[src/rtl/keyboard_pkg.sv]
// Shared constants for the PS/2 scan-code sequencer: prefix bytes, filtered
// bytes, key_status bit positions, queue entry width and decoder state encoding.
package keyboard_pkg;

   localparam logic [7:0] PS2_EXT = 8'hE0;
   localparam logic [7:0] PS2_BRK = 8'hF0;

   localparam logic [7:0] PS2_ERR0    = 8'h00;
   localparam logic [7:0] PS2_BAT_OK  = 8'hAA;
   localparam logic [7:0] PS2_ECHO    = 8'hEE;
   localparam logic [7:0] PS2_ACK     = 8'hFA;
   localparam logic [7:0] PS2_BAT_ERR = 8'hFC;
   localparam logic [7:0] PS2_RESEND  = 8'hFE;
   localparam logic [7:0] PS2_ERR1    = 8'hFF;

   localparam int KS_BREAK = 0;
   localparam int KS_AVAIL = 1;
   localparam int KS_EXT   = 2;
   localparam int KS_OVF   = 3;

   // Entry layout: [9] extended, [8] break, [7:0] scan code.
   localparam int ENTRY_W = 10;

   typedef enum logic [1:0] {
      ST_IDLE   = 2'd0,
      ST_EXT    = 2'd1,
      ST_BRK    = 2'd2,
      ST_EXTBRK = 2'd3
   } scan_state_t;

   // Controller responses and error codes that never describe a key.
   function automatic logic is_filtered(input logic [7:0] b);
      case (b)
         PS2_ERR0, PS2_BAT_OK, PS2_ECHO, PS2_ACK,
         PS2_BAT_ERR, PS2_RESEND, PS2_ERR1: return 1'b1;
         default:                           return 1'b0;
      endcase
   endfunction

endpackage

[src/rtl/scan_fifo.sv]
// Circular key-event queue with extra-bit pointers; head is read combinationally
// so a push is visible the cycle after it is accepted.
module scan_fifo #(
   parameter int DEPTH  = 16,
   parameter int ADDR_W = 4,
   parameter int W      = 10
) (
   input  logic              clk,
   input  logic              rst,
   input  logic              push,
   input  logic [W-1:0]      push_data,
   input  logic              pop,
   output logic [W-1:0]      head,
   output logic              full,
   output logic              empty,
   output logic [ADDR_W:0]   count
);

   logic [W-1:0]    mem [DEPTH];
   logic [ADDR_W:0] wr_ptr;
   logic [ADDR_W:0] rd_ptr;
   logic            pop_ok;
   logic            push_ok;

   assign count = wr_ptr - rd_ptr;
   assign full  = (count == (ADDR_W+1)'(DEPTH));
   assign empty = (count == '0);

   // A pop on an empty queue is ignored; a push into a full queue only lands
   // when the head is retired in the same cycle.
   assign pop_ok  = pop && !empty;
   assign push_ok = push && (!full || pop_ok);

   always_ff @(posedge clk or posedge rst) begin
      if (rst) begin
         wr_ptr <= '0;
         rd_ptr <= '0;
      end else begin
         if (push_ok) wr_ptr <= wr_ptr + (ADDR_W+1)'(1);
         if (pop_ok)  rd_ptr <= rd_ptr + (ADDR_W+1)'(1);
      end
   end

   always_ff @(posedge clk) begin
      if (push_ok) mem[wr_ptr[ADDR_W-1:0]] <= push_data;
   end

   assign head = mem[rd_ptr[ADDR_W-1:0]];

endmodule

[src/rtl/keyboard_scan_queue.sv]
// Strips E0/F0 prefixes from the PS/2 byte stream, queues complete key events
// and presents the queue head as key_status/keycode for the READKEY path.
module keyboard_scan_queue
   import keyboard_pkg::*;
#(
   parameter int DEPTH   = 16,
   parameter int ADDR_W  = 4,
   parameter int TIMEOUT = 100000
) (
   input  logic              clk,
   input  logic              rst,
   input  logic              scan_valid,
   input  logic [7:0]        scan_byte,
   input  logic              pop,
   output logic [7:0]        key_status,
   output logic [7:0]        keycode,
   output logic [ADDR_W:0]   count
);

   localparam int TMR_W = $clog2(TIMEOUT + 1);

   scan_state_t        state;
   logic [TMR_W-1:0]   timer;
   logic               overflow;
   logic               push;
   logic [ENTRY_W-1:0] push_data;
   logic [ENTRY_W-1:0] head;
   logic               fifo_full;
   logic               fifo_empty;
   logic               seen_ext;
   logic               seen_brk;

   assign seen_ext = (state == ST_EXT) || (state == ST_EXTBRK);
   assign seen_brk = (state == ST_BRK) || (state == ST_EXTBRK);

   always_comb begin
      push      = 1'b0;
      push_data = {seen_ext, seen_brk, scan_byte};
      if (scan_valid && scan_byte != PS2_EXT && scan_byte != PS2_BRK &&
          !is_filtered(scan_byte))
         push = 1'b1;
   end

   // Prefix flags accumulate until a code byte or a filtered byte ends the event;
   // a prefix left waiting too long is abandoned without emitting anything.
   always_ff @(posedge clk or posedge rst) begin
      if (rst) begin
         state <= ST_IDLE;
         timer <= '0;
      end else if (scan_valid) begin
         timer <= '0;
         if (scan_byte == PS2_EXT)
            state <= seen_brk ? ST_EXTBRK : ST_EXT;
         else if (scan_byte == PS2_BRK)
            state <= seen_ext ? ST_EXTBRK : ST_BRK;
         else
            state <= ST_IDLE;
      end else if (state == ST_IDLE) begin
         timer <= '0;
      end else if (timer == TMR_W'(TIMEOUT - 1)) begin
         state <= ST_IDLE;
         timer <= '0;
      end else begin
         timer <= timer + TMR_W'(1);
      end
   end

   always_ff @(posedge clk or posedge rst) begin
      if (rst)
         overflow <= 1'b0;
      else if (pop && !fifo_empty)
         overflow <= 1'b0;
      else if (push && fifo_full)
         overflow <= 1'b1;
   end

   scan_fifo #(
      .DEPTH  (DEPTH),
      .ADDR_W (ADDR_W),
      .W      (ENTRY_W)
   ) u_fifo (
      .clk       (clk),
      .rst       (rst),
      .push      (push),
      .push_data (push_data),
      .pop       (pop),
      .head      (head),
      .full      (fifo_full),
      .empty     (fifo_empty),
      .count     (count)
   );

   always_comb begin
      key_status           = '0;
      keycode              = '0;
      key_status[KS_OVF]   = overflow;
      key_status[KS_AVAIL] = !fifo_empty;
      if (!fifo_empty) begin
         key_status[KS_EXT]   = head[9];
         key_status[KS_BREAK] = head[8];
         keycode              = head[7:0];
      end
   end

endmodule
[config.mk]
export PLATFORM = ihp-sg13g2
export DESIGN_NAME = keyboard_scan_queue
export DESIGN_NICKNAME = d
export VERILOG_FILES = /design/src/rtl/keyboard_pkg.sv /design/src/rtl/scan_fifo.sv /design/src/rtl/keyboard_scan_queue.sv
export SDC_FILE = /design/constraint.sdc
export NUM_CORES = 1
export LEC_CHECK = 0
export ABC_AREA = 1
export BUFFER_PORTS_ARGS = -buffer_cell sg13g2_buf_2
export CAP_MARGIN = 20
export CORE_MARGIN = 20
export CORE_UTILIZATION = 44
export CTS_BUF_LIST = sg13g2_buf_4 sg13g2_buf_8 sg13g2_buf_16
export CTS_CLUSTER_DIAMETER = 40
export DETAILED_ROUTE_END_ITERATION = 10
export PLACE_DENSITY = 0.72
export SLEW_MARGIN = 20
export SYNTH_ARGS = -nofsm -noshare
export SYNTH_HDL_FRONTEND = slang
export SYNTH_SLANG_ARGS = --single-unit
[constraint.sdc]
create_clock -name clk -period 1.94 [get_ports clk]
set_clock_uncertainty 0.05 [all_clocks]
set_input_delay 0.097 -clock clk [delete_from_list [all_inputs] [get_ports clk]]
set_output_delay 0.097 -clock clk [all_outputs]
set_load 0.02 [all_outputs]
# Yosys cells after proc, flatten, opt, wreduce, memory -nomap -nowiden
# Memories as Yosys holds them, arrays and structs flattened.
# Cells that the tools add are included.
# totals
register_bits	30
mem_bits_rw	160
input_bits	12
n_memories	1
# mem_list
memory	depth	word_bits	read_ports	rd_ports_with_merged_regs	wr	line	source
u_fifo.mem	16	10	1	0	1	scan_fifo.sv:19	logic [W-1:0] mem [DEPTH];
# op_classes
addsub	4
eq_ne	16
muxes	19
n_reduce_logical	19
# ops
cell	count
8-bit == test, second input constant	8
17-bit two-way mux	3
17-bit by 1-bit adder with 17-bit output, second input constant	1
17-bit == test, second input constant	1
8-bit inequality test, second input constant	2
2-bit two-way mux	6
5-bit by 1-bit adder with 5-bit output, second input constant	2
1-bit two-way mux	9
8-bit logical NOT	1
8-bit two-way mux	1
7-bit OR reduction	1
1-bit logical AND	6
5-bit == test, second input constant	1
5-bit logical NOT	1
5-bit subtractor	1
2-bit == test, second input constant	2
2-bit nonzero test	2
1-bit logical NOT	3
1-bit logical OR	3
2-bit by 1-bit == test with 1-bit output, second input constant	1
2-bit logical NOT	1
2-bit inequality test, second input constant	1
2-bit AND reduction	1

# Longest topological paths before layout
# Gate-level depths: netlist (run 1).
# logic_depth
depth_word	9
ltp_mapped	17
mapped_depth_nobuf	14

# By module
# From an unflattened synthesis (run 1), not the netlist that was laid out.
# hier_totals
hier_cells	1237
area_unflattened_um2	18883.4
# modules_own_cells
mod	n_inst	cells_per_inst	area_each_um2	seq_area_each_um2
scan_fifo	1	1088	16825.9	8328.1
keyboard_scan_queue	1	149	2057.5	979.8

# Worst setup path after synthesis (run 1)
# Ideal clock, no wire load.
# synth_timing
path_kind	register -> register
startpoint	register u_fifo.wr_ptr[1]
endpoint	register u_fifo.wr_ptr[4]
t_arrival_ps	1444
slack_ps	323
path_stages_with_launch	16
n_path_buf	3
period_less_slack_ps	1617
cell_sequence	dfrbpq_1 buf_8 inv_4 buf_8 nor2_2 a21oi_2 nand2_2 nand2_1 xnor2_1 nor2_2 nand3_1 nand2_2 nor2_2 nand2_2 buf_4 xnor2_1
# synth_via
elab_chain_cells	6
elab_cells_between_ends	9
classes_between	2 x add/sub; 1 x eq/ne; 6 x reduce/logical
# synth_lines
element	line	source
from (decl)	scan_fifo.sv:20	logic [ADDR_W:0] wr_ptr;
from (signal assigned)	scan_fifo.sv:39	if (push_ok) wr_ptr <= wr_ptr + (ADDR_W+1)'(1);
5-bit subtractor *	scan_fifo.sv:25	assign count = wr_ptr - rd_ptr;
via count[3]	keyboard_scan_queue.sv:17	output logic [ADDR_W:0] count
5-bit logical NOT	scan_fifo.sv:27	assign empty = (count == '0);
1-bit logical NOT	scan_fifo.sv:31	assign pop_ok = pop && !empty;
1-bit logical AND	scan_fifo.sv:31	
1-bit logical OR *	scan_fifo.sv:32	assign push_ok = push && (!full || pop_ok);
1-bit logical AND *	scan_fifo.sv:32	
# Mark *: on every way through the listed nets, which the timed path passes. The rest lies on a longest branch.
# A chain may end at the register's enable or synchronous reset.

# Worst setup path in the final report (run 1)
# layout_timing
startpoint	register u_fifo.wr_ptr[1]
endpoint	output port keycode[0]
# layout_via
elab_chain_cells	3
# layout_lines
element	line	source
5-bit subtractor	scan_fifo.sv:25	
5-bit logical NOT	scan_fifo.sv:27	
8-bit two-way mux	keyboard_scan_queue.sv:98	if (!fifo_empty) begin
to (decl)	keyboard_scan_queue.sv:16	output logic [7:0] keycode,
# No other way between the ends.

==> metrics.md, run 1 <==
| Metric | Value |
|---|---|
| Metal3 routed WL | `roughly 17000 um` |
| Vias in the first global route | `approximately 8400` |
| GRT overflow | `0` |
| Final setup viols | `0` |
| Netlist cell types | `32` |
| Rows | `51` |
| # placed instances | `1369` |
| CTS tree | `built` |
| FF-to-FF Start | `u_fifo.wr_ptr[1]` |
| CP Launch Type | `register` |
| Drt drc | `0` |
| Critical path endpoint | `keycode[0]` |
| CTS buffer count | `49` |
| Setup_tns | `0 ns` |
| Root Buffer | `buf_8` |
| Starting density of the core | `between 40% and 50%` |
| Max-fanout violation count | `1` |
| Die W | `238.8 um` |
| Max-slew violation count | `0` |
| Core Area | `about 38000 um2` |
| Critical Path AT | `~1.7 ns` |
| PnR worst setup slack | `between 0.1 and 0.15 ns` |
| Register area share after synthesis | `53.55%` |
| Worst Path Buf+Inv | `7` |
| Critical path capture point type | `output pin` |
| Worst R2R Path Depth | `14` |
| Min-delay worst type | `in -> reg` |
| 1st-pass router iterations | `4` |
| Number of port buffers | `28` |
| Worst-path cell chain | `inv_4, nand2_2, a21oi_2, buf_1, xor2_1, nand2_1, nor2_2, buf_2, nand2_2, inv_4, buf_8, buf_1, a21oi_2, buf_2` |
| Leading cell type in the layout, fill and taps excluded | `nand2_1` |
| Worst IR drop on VDD | `15680 uV` |
| Largest net degree at the start of global routing | `17` |
| Critical path depth in cells | `14` |
| H-tree Lvls | `5` |
| Hold path depth | `4` |
| DRT iter0 DRCs | `497` |
| HPWL after DPL | `28560 um` |
| Run status | `finished, violations left` |
| Share of cells above drive strength 1 | `12.10%` |
| Max-cap violations | `0` |
| Die ar. | `57000 um2` |
| Most frequent cells in the layout | `nand2_1 (284), dfrbpq_1 (185), nand3_1 (162), tiehi (160), buf_1 (102)` |
| Initial antenna violation count | `0` |
| Layout Cells excl Fill | `1438` |
| Leakage power | `approximately 1200 nW` |
| DR vias/cell | `5.917` |
| Critical Path Start | `u_fifo.wr_ptr[1]` |
| Mapped Area | `17380 um2` |
| Final hold vios | `0` |
| Die H | `between 200 and 250 um` |
| Total number of vias | `8509` |
| Clock Latency Late Sink | `0.37 ns` |
| Synth warnings | `1` |
| Drt wl/cell | `26.06 um` |
| Synthesized area per cell | `15.36 um2` |
| Antenna cells | `0` |
| IO Count | `33` |
| Failing checks | `fanout limit` |
| Crit path max-delay cell type | `dfrbpq_2` |
| Synth Register Bits | `190` |
| Slew HR | `82.59%` |
| Critical Path RT | `1.79 ns` |
| Tcrit/Tclk final | `approximately 95%` |
| F_max | `544.4 MHz` |
| CP peak stage delay | `0.20 ns` |
| Top delay family on crit path | `buffers and inverters` |
| Crit Path Class | `reg -> out` |
| CTS max path bufs | `3` |
| RR Endpoint | `u_fifo.mem[2][6]` |
| Area Growth Syn to Fin | `20.81%` |
| Tap cells | `0` |
| DRT Metal2 WL | `about 19000 um` |
| Final WL | `37470 um` |
| Post-Syn Instances | `about 1100` |
| Final Net Count | `1450` |
| Pwr/cell area | `between 700 and 800 nW/um2` |
| Metal4 wire len | `2083 um` |
| First-pass GRT wire length | `57260 um` |
| Reg clk slew, reported paths | `0.03 ns` |
| Setup slack, reg-to-reg | `about 0.12 ns` |
| Total GRT Usage | `8.642%` |
| Minimum clock period | `1.837 ns` |
| Post-DRT Antenna Nets | `0` |
| Routability cong. | `0.5004` |
| Crit path max fanout | `7` |
| CTS sink cnt | `190` |
| Dpl ws | `0.1262 ns` |
| Worst slew pin tran | `0.4365 ns` |
## routing by layer
metal	GRT usage, %	vias up	share of wire, %
Metal1	-	4343	-
Metal2	20.81	3875	50
Metal3	14.08	287	45
Metal4	0.4020	4	5.6
Metal5	0	-	0.053
## state kept, by name (all words and copies together) (netlist names)
name           flops
u_fifo.mem       160
timer             17
u_fifo.rd_ptr      5
u_fifo.wr_ptr      5
state              2
overflow           1
## metrics by stage
step / cell area (um2) / util, % / hold slack [ns] / power, mW
after floorplan: 18560 / - / 0.1742 / 10.58
after global placement: 19050 / 49.85 / 0.2222 / 12.17
after detailed placement: 19050 / 49.85 / 0.2259 / 12.28
after CTS: 20740 / 54.28 / 0.007546 / 16.04
after global routing: 21000 / 54.95 / 0.03186 / 17.08
final: 21000 / 54.95 / 0.03275 / 16.31
## final cells by class
| cell class | instances | area [um2] |
|---|---|---|
| Inverter | 50 | 303.0 |
| Multi-Input combinational cell | 799 | 6964 |
| Clock buffer | 49 | 1504 |
| Clock inverter | 2 | 10.89 |
| Fill cell | 2103 | 17220 |
| Sequential cell | 190 | 9317 |
| Tie cell | 164 | 1190 |
| Timing Repair Buffer | 184 | 1711 |
## synth_stat cells (all sizes together)
cell / instances / area (um2)
mux2: 2 / 36.29
buf: 91 / 865.5
a21o: 2 / 25.40
a221oi: 5 / 72.58
inv: 50 / 288.5
nand2b: 68 / 616.9
a22oi: 24 / 260.4
tiehi: 1 / 7.258
nand2: 297 / 2188
a21oi: 50 / 459.0
nor2b: 9 / 99.79
o21ai: 95 / 861.8
nor3: 26 / 250.4
tielo: 1 / 7.258
xor2: 3 / 43.55
nor2: 37 / 286.7
and2: 3 / 27.22
nor4: 3 / 32.66
nand4: 4 / 43.55
xnor2: 9 / 130.6
nand3: 162 / 1470
dfrbpq: 190 / 9308
## power breakdown
group | total [mW] | internal [mW] | switching (mW)
logic | 5.02 | 1.93 | 3.09
clock network | 3.66 | 2.45 | 1.21
registers | 7.64 | 7.15 | 0.487
## repair_timing
| item | 4_1_cts | 5_1_grt |
|---|---|---|
| setup endpoints to repair | 10 | 45 |
| setup buffers | 1 | 10 |
| endpoints found under the hold margin | 15 | 0 |
| pin swaps | 2 | 9 |
| hold buffers | 7 | 0 |
| resized for setup | 22 | 43 |
## tightest hold or removal path, cell delays in order
cell and delay [ns]:
buf_2 0.09, nor4_1 0.10, nand3_1 0.07, a21oi_1 0.06
## logic make-up after synthesis
kind of cell	count (synthesis)	share of synthesized area [%]
AO/OA/AOI/OAI	176	9.661
XOR/XNOR	12	1.002
buffers and inverters	141	6.639
flip-flops	190	53.55
multiplexers	2	0.2088
other	2	0.08351
AND/OR/NAND/NOR	609	28.85
## how the worst min path moves through the flow
stage / start / endpoint / slack [ns]
after floorplan: scan_valid / state[1] / 0.17
after global placement: timer[0] / timer[0] / 0.22
after detailed placement: u_fifo.mem[1][9] / u_fifo.mem[1][9] / 0.23
after CTS: scan_byte[3] / state[0] / 0.008
after global routing: scan_byte[3] / state[0] / 0.03
final: scan_byte[3] / state[0] / 0.03
(Power assumes the default switching activity.)
==> run 2: changes to the inputs <==
--- a/config.mk
+++ b/config.mk
@@ -8,12 +8,12 @@
 export ABC_AREA = 1
 export BUFFER_PORTS_ARGS = -buffer_cell sg13g2_buf_2
 export CAP_MARGIN = 20
-export CORE_MARGIN = 20
+export CORE_MARGIN = 22
 export CORE_UTILIZATION = 44
 export CTS_BUF_LIST = sg13g2_buf_4 sg13g2_buf_8 sg13g2_buf_16
 export CTS_CLUSTER_DIAMETER = 40
 export DETAILED_ROUTE_END_ITERATION = 10
-export PLACE_DENSITY = 0.72
+export PLACE_DENSITY = 0.62
 export SLEW_MARGIN = 20
 export SYNTH_ARGS = -nofsm -noshare
 export SYNTH_HDL_FRONTEND = slang
==> constraint.sdc (replaced) <==
create_clock -name clk -period 1.94 [get_ports clk]
set_clock_uncertainty 0.05 [all_clocks]
set_input_delay 0.194 -clock clk [delete_from_list [all_inputs] [get_ports clk]]
set_output_delay 0.194 -clock clk [all_outputs]
set_load 0.02 [all_outputs]
==> run 2 against run 1 <==
  * The flow still finishes with violations (fanout limit)
  * Clock power barely moved
  * Sequential cell count is the same
  * Register-to-register slack improved by 0.05 ns
  * Worst setup slack worse by 0.058 ns
==> metrics.md, run 2 (synthesis results as in run 1) <==
| Metric | Value |
|---|---|
| Number of port buffers | `28 (unchanged)` |
| Largest net degree at the start of global routing | `17 (unchanged)` |
| Die ar. | `58930 um2 (+3.4%)` |
| Initial antenna violation count | `0 (unchanged)` |
| Min-delay worst type | `in -> reg` |
| RSZ-0062 raised after global routing | `yes` |
| Minimum clock period | `1.895 ns (+0.05831 ns)` |
| Drt drc | `0 (unchanged)` |
| Max-fanout violation count | `1 (unchanged)` |
| Pwr/cell area | `787.5 nW/um2 (+1.4%)` |
| Final setup viols | `0 (unchanged)` |
| Hold endpoint | `u_fifo.mem[12][4]` |
| Max-cap violations | `0 (unchanged)` |
| Max-slew violation count | `0 (unchanged)` |
| Hold Path Origin | `scan_byte[4]` |
| Max FFs per register | `160 (unchanged)` |
| Root Buffer | `buf_8` |
| Total number of vias | `8179 (-3.9%)` |
| DRT iter0 DRCs | `482 (-3.0%)` |
| Tap cells | `0 (unchanged)` |
| Flop pwr share | `45.6% (-1.2 points)` |
| # fillers | `2179 (+3.6%)` |
| Crit path max-delay cell type | `dfrbpq_2` |
| CTS tree | `built` |
| Setup slack, reg-to-reg | `0.17 ns (+0.05 ns)` |
| CTS max path bufs | `3 (unchanged)` |
| Critical Path RT | `1.70 ns (-0.09 ns)` |
| Core Area | `38970 um2 (+2.0%)` |
| CP Launch Type | `register` |
| 1st-pass router iterations | `4 (unchanged)` |
| CP peak stage delay | `0.21 ns (about the same)` |
| Run status | `finished, violations left` |
| Worst R2R Path Depth | `15 (+1)` |
| Post-DRT Antenna Nets | `0 (unchanged)` |
| Switching Share | `28.85% (-0.46 points)` |
| Worst slew pin tran | `0.3723 ns (-0.06417 ns)` |
| Die H | `242.8 um (+1.7%)` |
| Crit path max fanout | `7 (unchanged)` |
| Starting density of the core | `44.61% (-0.87 points)` |
| CTS sink cnt | `190 (unchanged)` |
| RR Endpoint | `u_fifo.mem[8][0]` |
| Final hold slack | `0.02653 ns (-0.006227 ns)` |
| Most frequent CP cell | `nand3_1` |
| Failing checks | `fanout limit` |
| Worst-path cell chain | `buf_8, inv_4, buf_8, buf_4, nand3_1, nand3_1, nand3_1, a21oi_1, buf_2` |
| Register area | `9319 um2 (about the same)` |
| Leading cell type in the layout, fill and taps excluded | `nand2_1` |
| Final hold vios | `0 (unchanged)` |
| Hold path depth | `3 (-1)` |
| Psw | `4.835 mW (+1.1%)` |
| Combinational power share | `32.5% (+1.7 points)` |
| Vias in the first global route | `8149 (-2.5%)` |
| DR vias/cell | `5.704 (-3.6%)` |
| Footprint of the multi-input gates | `6967 um2 (about the same)` |
| Clock Latency Late Sink | `0.37 ns (about the same)` |
| Share of cells above drive strength 1 | `12.48% (+0.38 points)` |
| FF-to-FF Start | `u_fifo.rd_ptr[1]` |
| Critical Path Start | `u_fifo.rd_ptr[1]` |
| F_max | `527.7 MHz (-3.1%)` |
| H-tree Lvls | `5 (unchanged)` |
| Rows | `52 (+2.0%)` |
| Final Net Count | `1446 (-0.28%)` |
| Post-route cell area | `21280 um2 (+1.3%)` |
| Crit Path Class | `reg -> out` |
| Worst IR drop on VDD | `16270 uV (+3.8%)` |
| Critical path capture point type | `output pin` |
| Final WL | `37420 um (-0.14%)` |
| Area Growth Syn to Fin | `22.41%` |
| Int Pwr | `11.92 mW (+3.4%)` |
| Most frequent cells in the layout | `nand2_1 (285), dfrbpq_1 (184), nand3_1 (162), tiehi (160), buf_1 (100)` |
| DP Area | `19130 um2 (+0.43%)` |
| Antenna cells | `0 (unchanged)` |
| HPWL after DPL | `29210 um (+2.3%)` |
| IO Count | `33 (unchanged)` |
| Leakage power | `1228 nW (+3.0%)` |
| GRT overflow | `0 (unchanged)` |
| Clock power frac | `21.8% (-0.6 points)` |
| Critical Path AT | `1.65 ns (-0.04 ns)` |
| First-pass GRT wire length | `56610 um (-1.1%)` |
| Die W | `242.8 um (+1.7%)` |
| Drt wl/cell | `26.09 um (+0.13%)` |
| Total GRT Usage | `8.468% (-0.17 points)` |
| Routability cong. | `0.4750 (-5.1%)` |
| Tcrit/Tclk final | `97.68% (+3.0 points)` |
| CTS buffer count | `49 (unchanged)` |
| Reg clk slew, reported paths | `0.03 ns (about the same)` |
| Slew HR | `85.15% (+2.6 points)` |
## run 2: cell types whose count changed in the layout (fill, tap and decap cells not counted), sizes merged
cell         delta
buf             +1
dlygate4sd3     -5
## run 2: how the worst max path moves through the flow
stage                         to  slack (ns)  cells past startpoint
2_1_floorplan   u_fifo.wr_ptr[4]        0.32                     15
4_1_cts            key_status[0]      -0.005                     11
6_report           key_status[2]        0.04                      9
3_5_place_dp   u_fifo.mem[13][6]        0.11                     13
5_1_grt            key_status[2]       -0.04                     10
3_3_place_gp          keycode[6]        0.06                      9
## run 2: stage by stage
step / setup TNS (ns) / total power, mW / cells / setup slack (ns) / util (%)
2_1_floorplan: 0 / 10.58 / 1294 / 0.3234 / -
3_3_place_gp: 0 / 12.34 / 1370 / 0.06355 / 49.10
3_5_place_dp: 0 / 12.40 / 1370 / 0.1105 / 49.10
4_1_cts: -0.005474 / 16.39 / 1423 / -0.005474 / 53.67
5_1_grt: -0.1515 / 17.57 / 1434 / -0.04054 / 54.61
6_report: 0 / 16.76 / 1434 / 0.04493 / 54.61
## run 2: cell type report
cell class / instances / area share (%)
clock buffer: 49 / 7.069
timing repair buffer: 180 / 9.286
inverter: 50 / 1.458
sequential: 190 / 43.80
multi-input combinational: 799 / 32.74
tie: 164 / 5.594
clock inverter: 2 / 0.05116
## run 2: critical path, delay by kind of cell (launching register included)
kind	cells	cell delay, ns
buf+inv	5	0.49
flops	1	0.21
compound gates	1	0.16
simple gates	3	0.40
## run 2: timing repair
| item | 4_1_cts | 5_1_grt |
|---|---|---|
| endpoints found under the hold margin | 2 | 0 |
| endpoints found under the setup margin | 10 | 11 |
| hold buffers | 2 | 0 |
| resized for setup | 51 | 41 |
| pin swaps | 11 | 25 |
| setup buffers | 0 | 11 |
| gates cloned | 0 | 0 |
## run 2: routing by layer
metal / routed length [um] / global-route usage [%]
Metal2: 18860 / 20.09
Metal3: 17230 / 14.30
Metal4: 1305 / 0.08210
Metal5: 25 / 0
## run 2: power by group through the flow
| stage | combinational [mW] | sequential, mW | clock (mW) |
|---|---|---|---|
| floorplan | 3.12 | 7.45 | 0 |
| global placement | 4.68 | 7.66 | 0 |
| detailed placement | 4.73 | 7.67 | 0 |
| CTS | 5.06 | 7.64 | 3.70 |
| global route | 5.98 | 7.74 | 3.86 |
| finish | 5.45 | 7.64 | 3.66 |
==> run 3: changes to the inputs <==
--- a/config.mk
+++ b/config.mk
@@ -13,6 +13,7 @@
 export CTS_BUF_LIST = sg13g2_buf_4 sg13g2_buf_8 sg13g2_buf_16
 export CTS_CLUSTER_DIAMETER = 40
 export DETAILED_ROUTE_END_ITERATION = 10
+export GPL_TIMING_DRIVEN = 0
 export PLACE_DENSITY = 0.62
 export SLEW_MARGIN = 20
 export SYNTH_ARGS = -nofsm -noshare
==> run 3 against run 2 <==
  * The flow finishes with violations (fanout limit, setup timing)
  * Clock power is 1% higher
  * Combinational power grew 38%
  * Die area unchanged
  * Critical path depth increased by 1
  * Non-clock buffer count increased by 110
  * Final cell count increased by 7.7%
  * Sequential cell count is the same
  * Utilization increased by 5.7 points
==> metrics.md, run 3 (synthesis results as in run 1) <==
| Metric | Value |
|---|---|
| Starting density of the core | `44.61% (unchanged)` |
| Leading cell type in the layout, fill and taps excluded | `nand2_1` |
| Initial antenna violation count | `0 (unchanged)` |
| # placed instances | `1409 (+2.8%)` |
| Root Buffer | `buf_8` |
| Failing checks | `fanout limit, setup timing` |
| Largest net degree at the start of global routing | `17 (unchanged)` |
| Run status | `finished, violations left` |
| Worst slew pin tran | `0.4213 ns (+0.04903 ns)` |
| Post-route cell area | `23510 um2 (+10%)` |
| DP Area | `19440 um2 (+1.6%)` |
| Total number of vias | `9424 (+15%)` |
| Area Growth Syn to Fin | `35.23%` |
| Min-delay worst type | `in -> reg` |
| Tap cells | `0 (unchanged)` |
| Antenna cells | `0 (unchanged)` |
| Die ar. | `58930 um2 (unchanged)` |
| Max-cap violations | `0 (unchanged)` |
| Dpl ws | `-0.6858 ns (-0.7964 ns)` |
| Vias in the first global route | `8824 (+8.3%)` |
| Leakage power | `1139 nW (-7.2%)` |
| Post-DRT Antenna Nets | `0 (unchanged)` |
| H-tree Lvls | `5 (unchanged)` |
| RR Endpoint | `u_fifo.mem[12][6]` |
| DRT iter0 DRCs | `651 (+35%)` |
| Minimum clock period | `2.025 ns (+0.1298 ns)` |
| Critical Path RT | `1.70 ns (about the same)` |
| Worst IR drop on VDD | `20400 uV (+25%)` |
| RSZ-0062 raised after global routing | `yes` |
| Die W | `242.8 um (unchanged)` |
| Critical Path AT | `1.78 ns (+0.13 ns)` |
| Rows | `52 (unchanged)` |
| Drt wl/cell | `32.37 um (+24%)` |
| CTS tree | `built` |
| GRT overflow | `0 (unchanged)` |
| Final WL | `49980 um (+34%)` |
| Number of port buffers | `24 (-14%)` |
| CP Launch Type | `register` |
| Hold Path Origin | `pop` |
| PnR worst setup slack | `-0.08485 ns (-0.1298 ns)` |
| IO Count | `33 (unchanged)` |
| Final Net Count | `1556 (+7.6%)` |
| Drt drc | `0 (unchanged)` |
| Max FFs per register | `160 (unchanged)` |
| Total GRT Usage | `10.94% (+2.5 points)` |
| Hold endpoint | `u_fifo.rd_ptr[0]` |
| Slew HR | `83.20% (-2.0 points)` |
| Share of cells above drive strength 1 | `20.60% (+8.1 points)` |
| Layout Cells excl Fill | `1544 (+7.7%)` |
| Final hold vios | `0 (unchanged)` |
| First-pass GRT wire length | `69760 um (+23%)` |
| CTS max path bufs | `3 (unchanged)` |
| HPWL after DPL | `36600 um (+25%)` |
| CTS sink cnt | `190 (unchanged)` |
| Die H | `242.8 um (unchanged)` |
| Crit path max fanout | `8 (+1)` |
| Most frequent cells in the layout | `nand2_1 (246), dfrbpq_1 (188), nand3_1 (162), tiehi (160), buf_1 (120)` |
| Core Area | `38970 um2 (unchanged)` |
| Max-fanout violation count | `1 (unchanged)` |
| F_max | `493.9 MHz (-6.4%)` |
| FF-to-FF Start | `u_fifo.rd_ptr[0]` |
| Tcrit/Tclk final | `104.4% (+6.7 points)` |
| Hold path depth | `3 (unchanged)` |
| Max-slew violation count | `0 (unchanged)` |
| Reg clk slew, reported paths | `0.03 ns (about the same)` |
| Crit Path Class | `reg -> out` |
| Worst R2R Path Depth | `17 (+2)` |
| Critical path capture point type | `output pin` |
| Setup slack, reg-to-reg | `-0.05 ns (-0.22 ns)` |
| Clock Latency Late Sink | `0.37 ns (about the same)` |
| Pwr/cell area | `802.2 nW/um2 (+1.9%)` |
| Overall power | `18.86 mW (+13%)` |
| CTS buffer count | `49 (unchanged)` |
| 1st-pass router iterations | `5 (+1)` |
| Routability cong. | `0.4957 (+4.4%)` |
| Final setup viols | `37 (+37)` |
| DR vias/cell | `6.104 (+7.0%)` |
run 3: changes by cell type in the layout (fill, tap and decap cells not counted), moves of 4 or more:
cell,previous run,this run
nand2_1,285,246
buf_1,100,120
a21oi_2,5,17
buf_16,18,35
dfrbpq_1,184,188
buf_4,11,37
buf_8,59,75
a21oi_1,45,33
buf_2,39,67
nor3_2,4,8
dfrbpq_2,6,2
nand2_2,12,51
nor3_1,22,18
run 3: final cells by class:
| cell class | count | area [um2] |
|---|---|---|
| buffer | 88 | 1203 |
| clock buffer | 49 | 1504 |
| clock inverter | 2 | 10.89 |
| fill | 2036 | 15460 |
| inverter | 50 | 337.5 |
| multi-input combinational | 799 | 7201 |
| sequential | 190 | 9312 |
| tie | 164 | 1190 |
| timing repair buffer | 202 | 2747 |
run 3: worst max path at each step:
stage,slack [ns],from,endpoint
2_1_floorplan,0.32,u_fifo.wr_ptr[1],u_fifo.wr_ptr[4]
3_3_place_gp,-0.31,u_fifo.rd_ptr[1],keycode[3]
3_5_place_dp,-0.69,scan_byte[6],u_fifo.mem[15][3]
4_1_cts,-0.08,u_fifo.rd_ptr[1],keycode[3]
5_1_grt,-0.19,u_fifo.rd_ptr[0],keycode[3]
6_report,-0.08,u_fifo.rd_ptr[0],keycode[3]
run 3: per-layer routing:
metal / up-vias / GRT usage (%) / wire length, um
Metal1: 4565 / - / -
Metal5: - / 0 / 105
Metal2: 4345 / 26.86 / 24010
Metal4: 14 / 0.9031 / 4192
Metal3: 500 / 17.16 / 21680
run 3: per-stage QoR:
stage,hold slack [ns],TNS [ns],utilization (%)
final,0.03760,-0.9789,60.32
after global placement,0.2228,-12.36,48.18
after detailed placement,0.2264,-92.46,49.88
after CTS,0.002729,-0.2872,57.06
after floorplan,0.2086,0,-
after global routing,0.01544,-15.70,60.32
run 3: timing repair:
item / 4_1_cts / 5_1_grt
hold endpoints to repair: 10 / 0
setup endpoints to repair: 174 / 158
resized for setup: 177 / 139
pin swaps: 44 / 48
hold buffers: 5 / 0
setup buffers: 36 / 52
run 3: power by group:
group | internal [mW] | switching [mW] | total [mW]
clock | 2.45 | 1.26 | 3.71
sequential | 7.14 | 0.489 | 7.63
combinational | 3.46 | 4.06 | 7.52
total | 13.0 | 5.81 | 18.9
run 3: worst max-delay path, cell delays in order, from the launching register on:
cell      delay [ns]
dfrbpq_2        0.24
buf_8           0.10
buf_16          0.07
buf_4           0.10
buf_16          0.09
nand2b_1        0.04
nand3_1         0.21
nand3_1         0.09
nand2_1         0.06
a221oi_1        0.24
buf_2           0.17
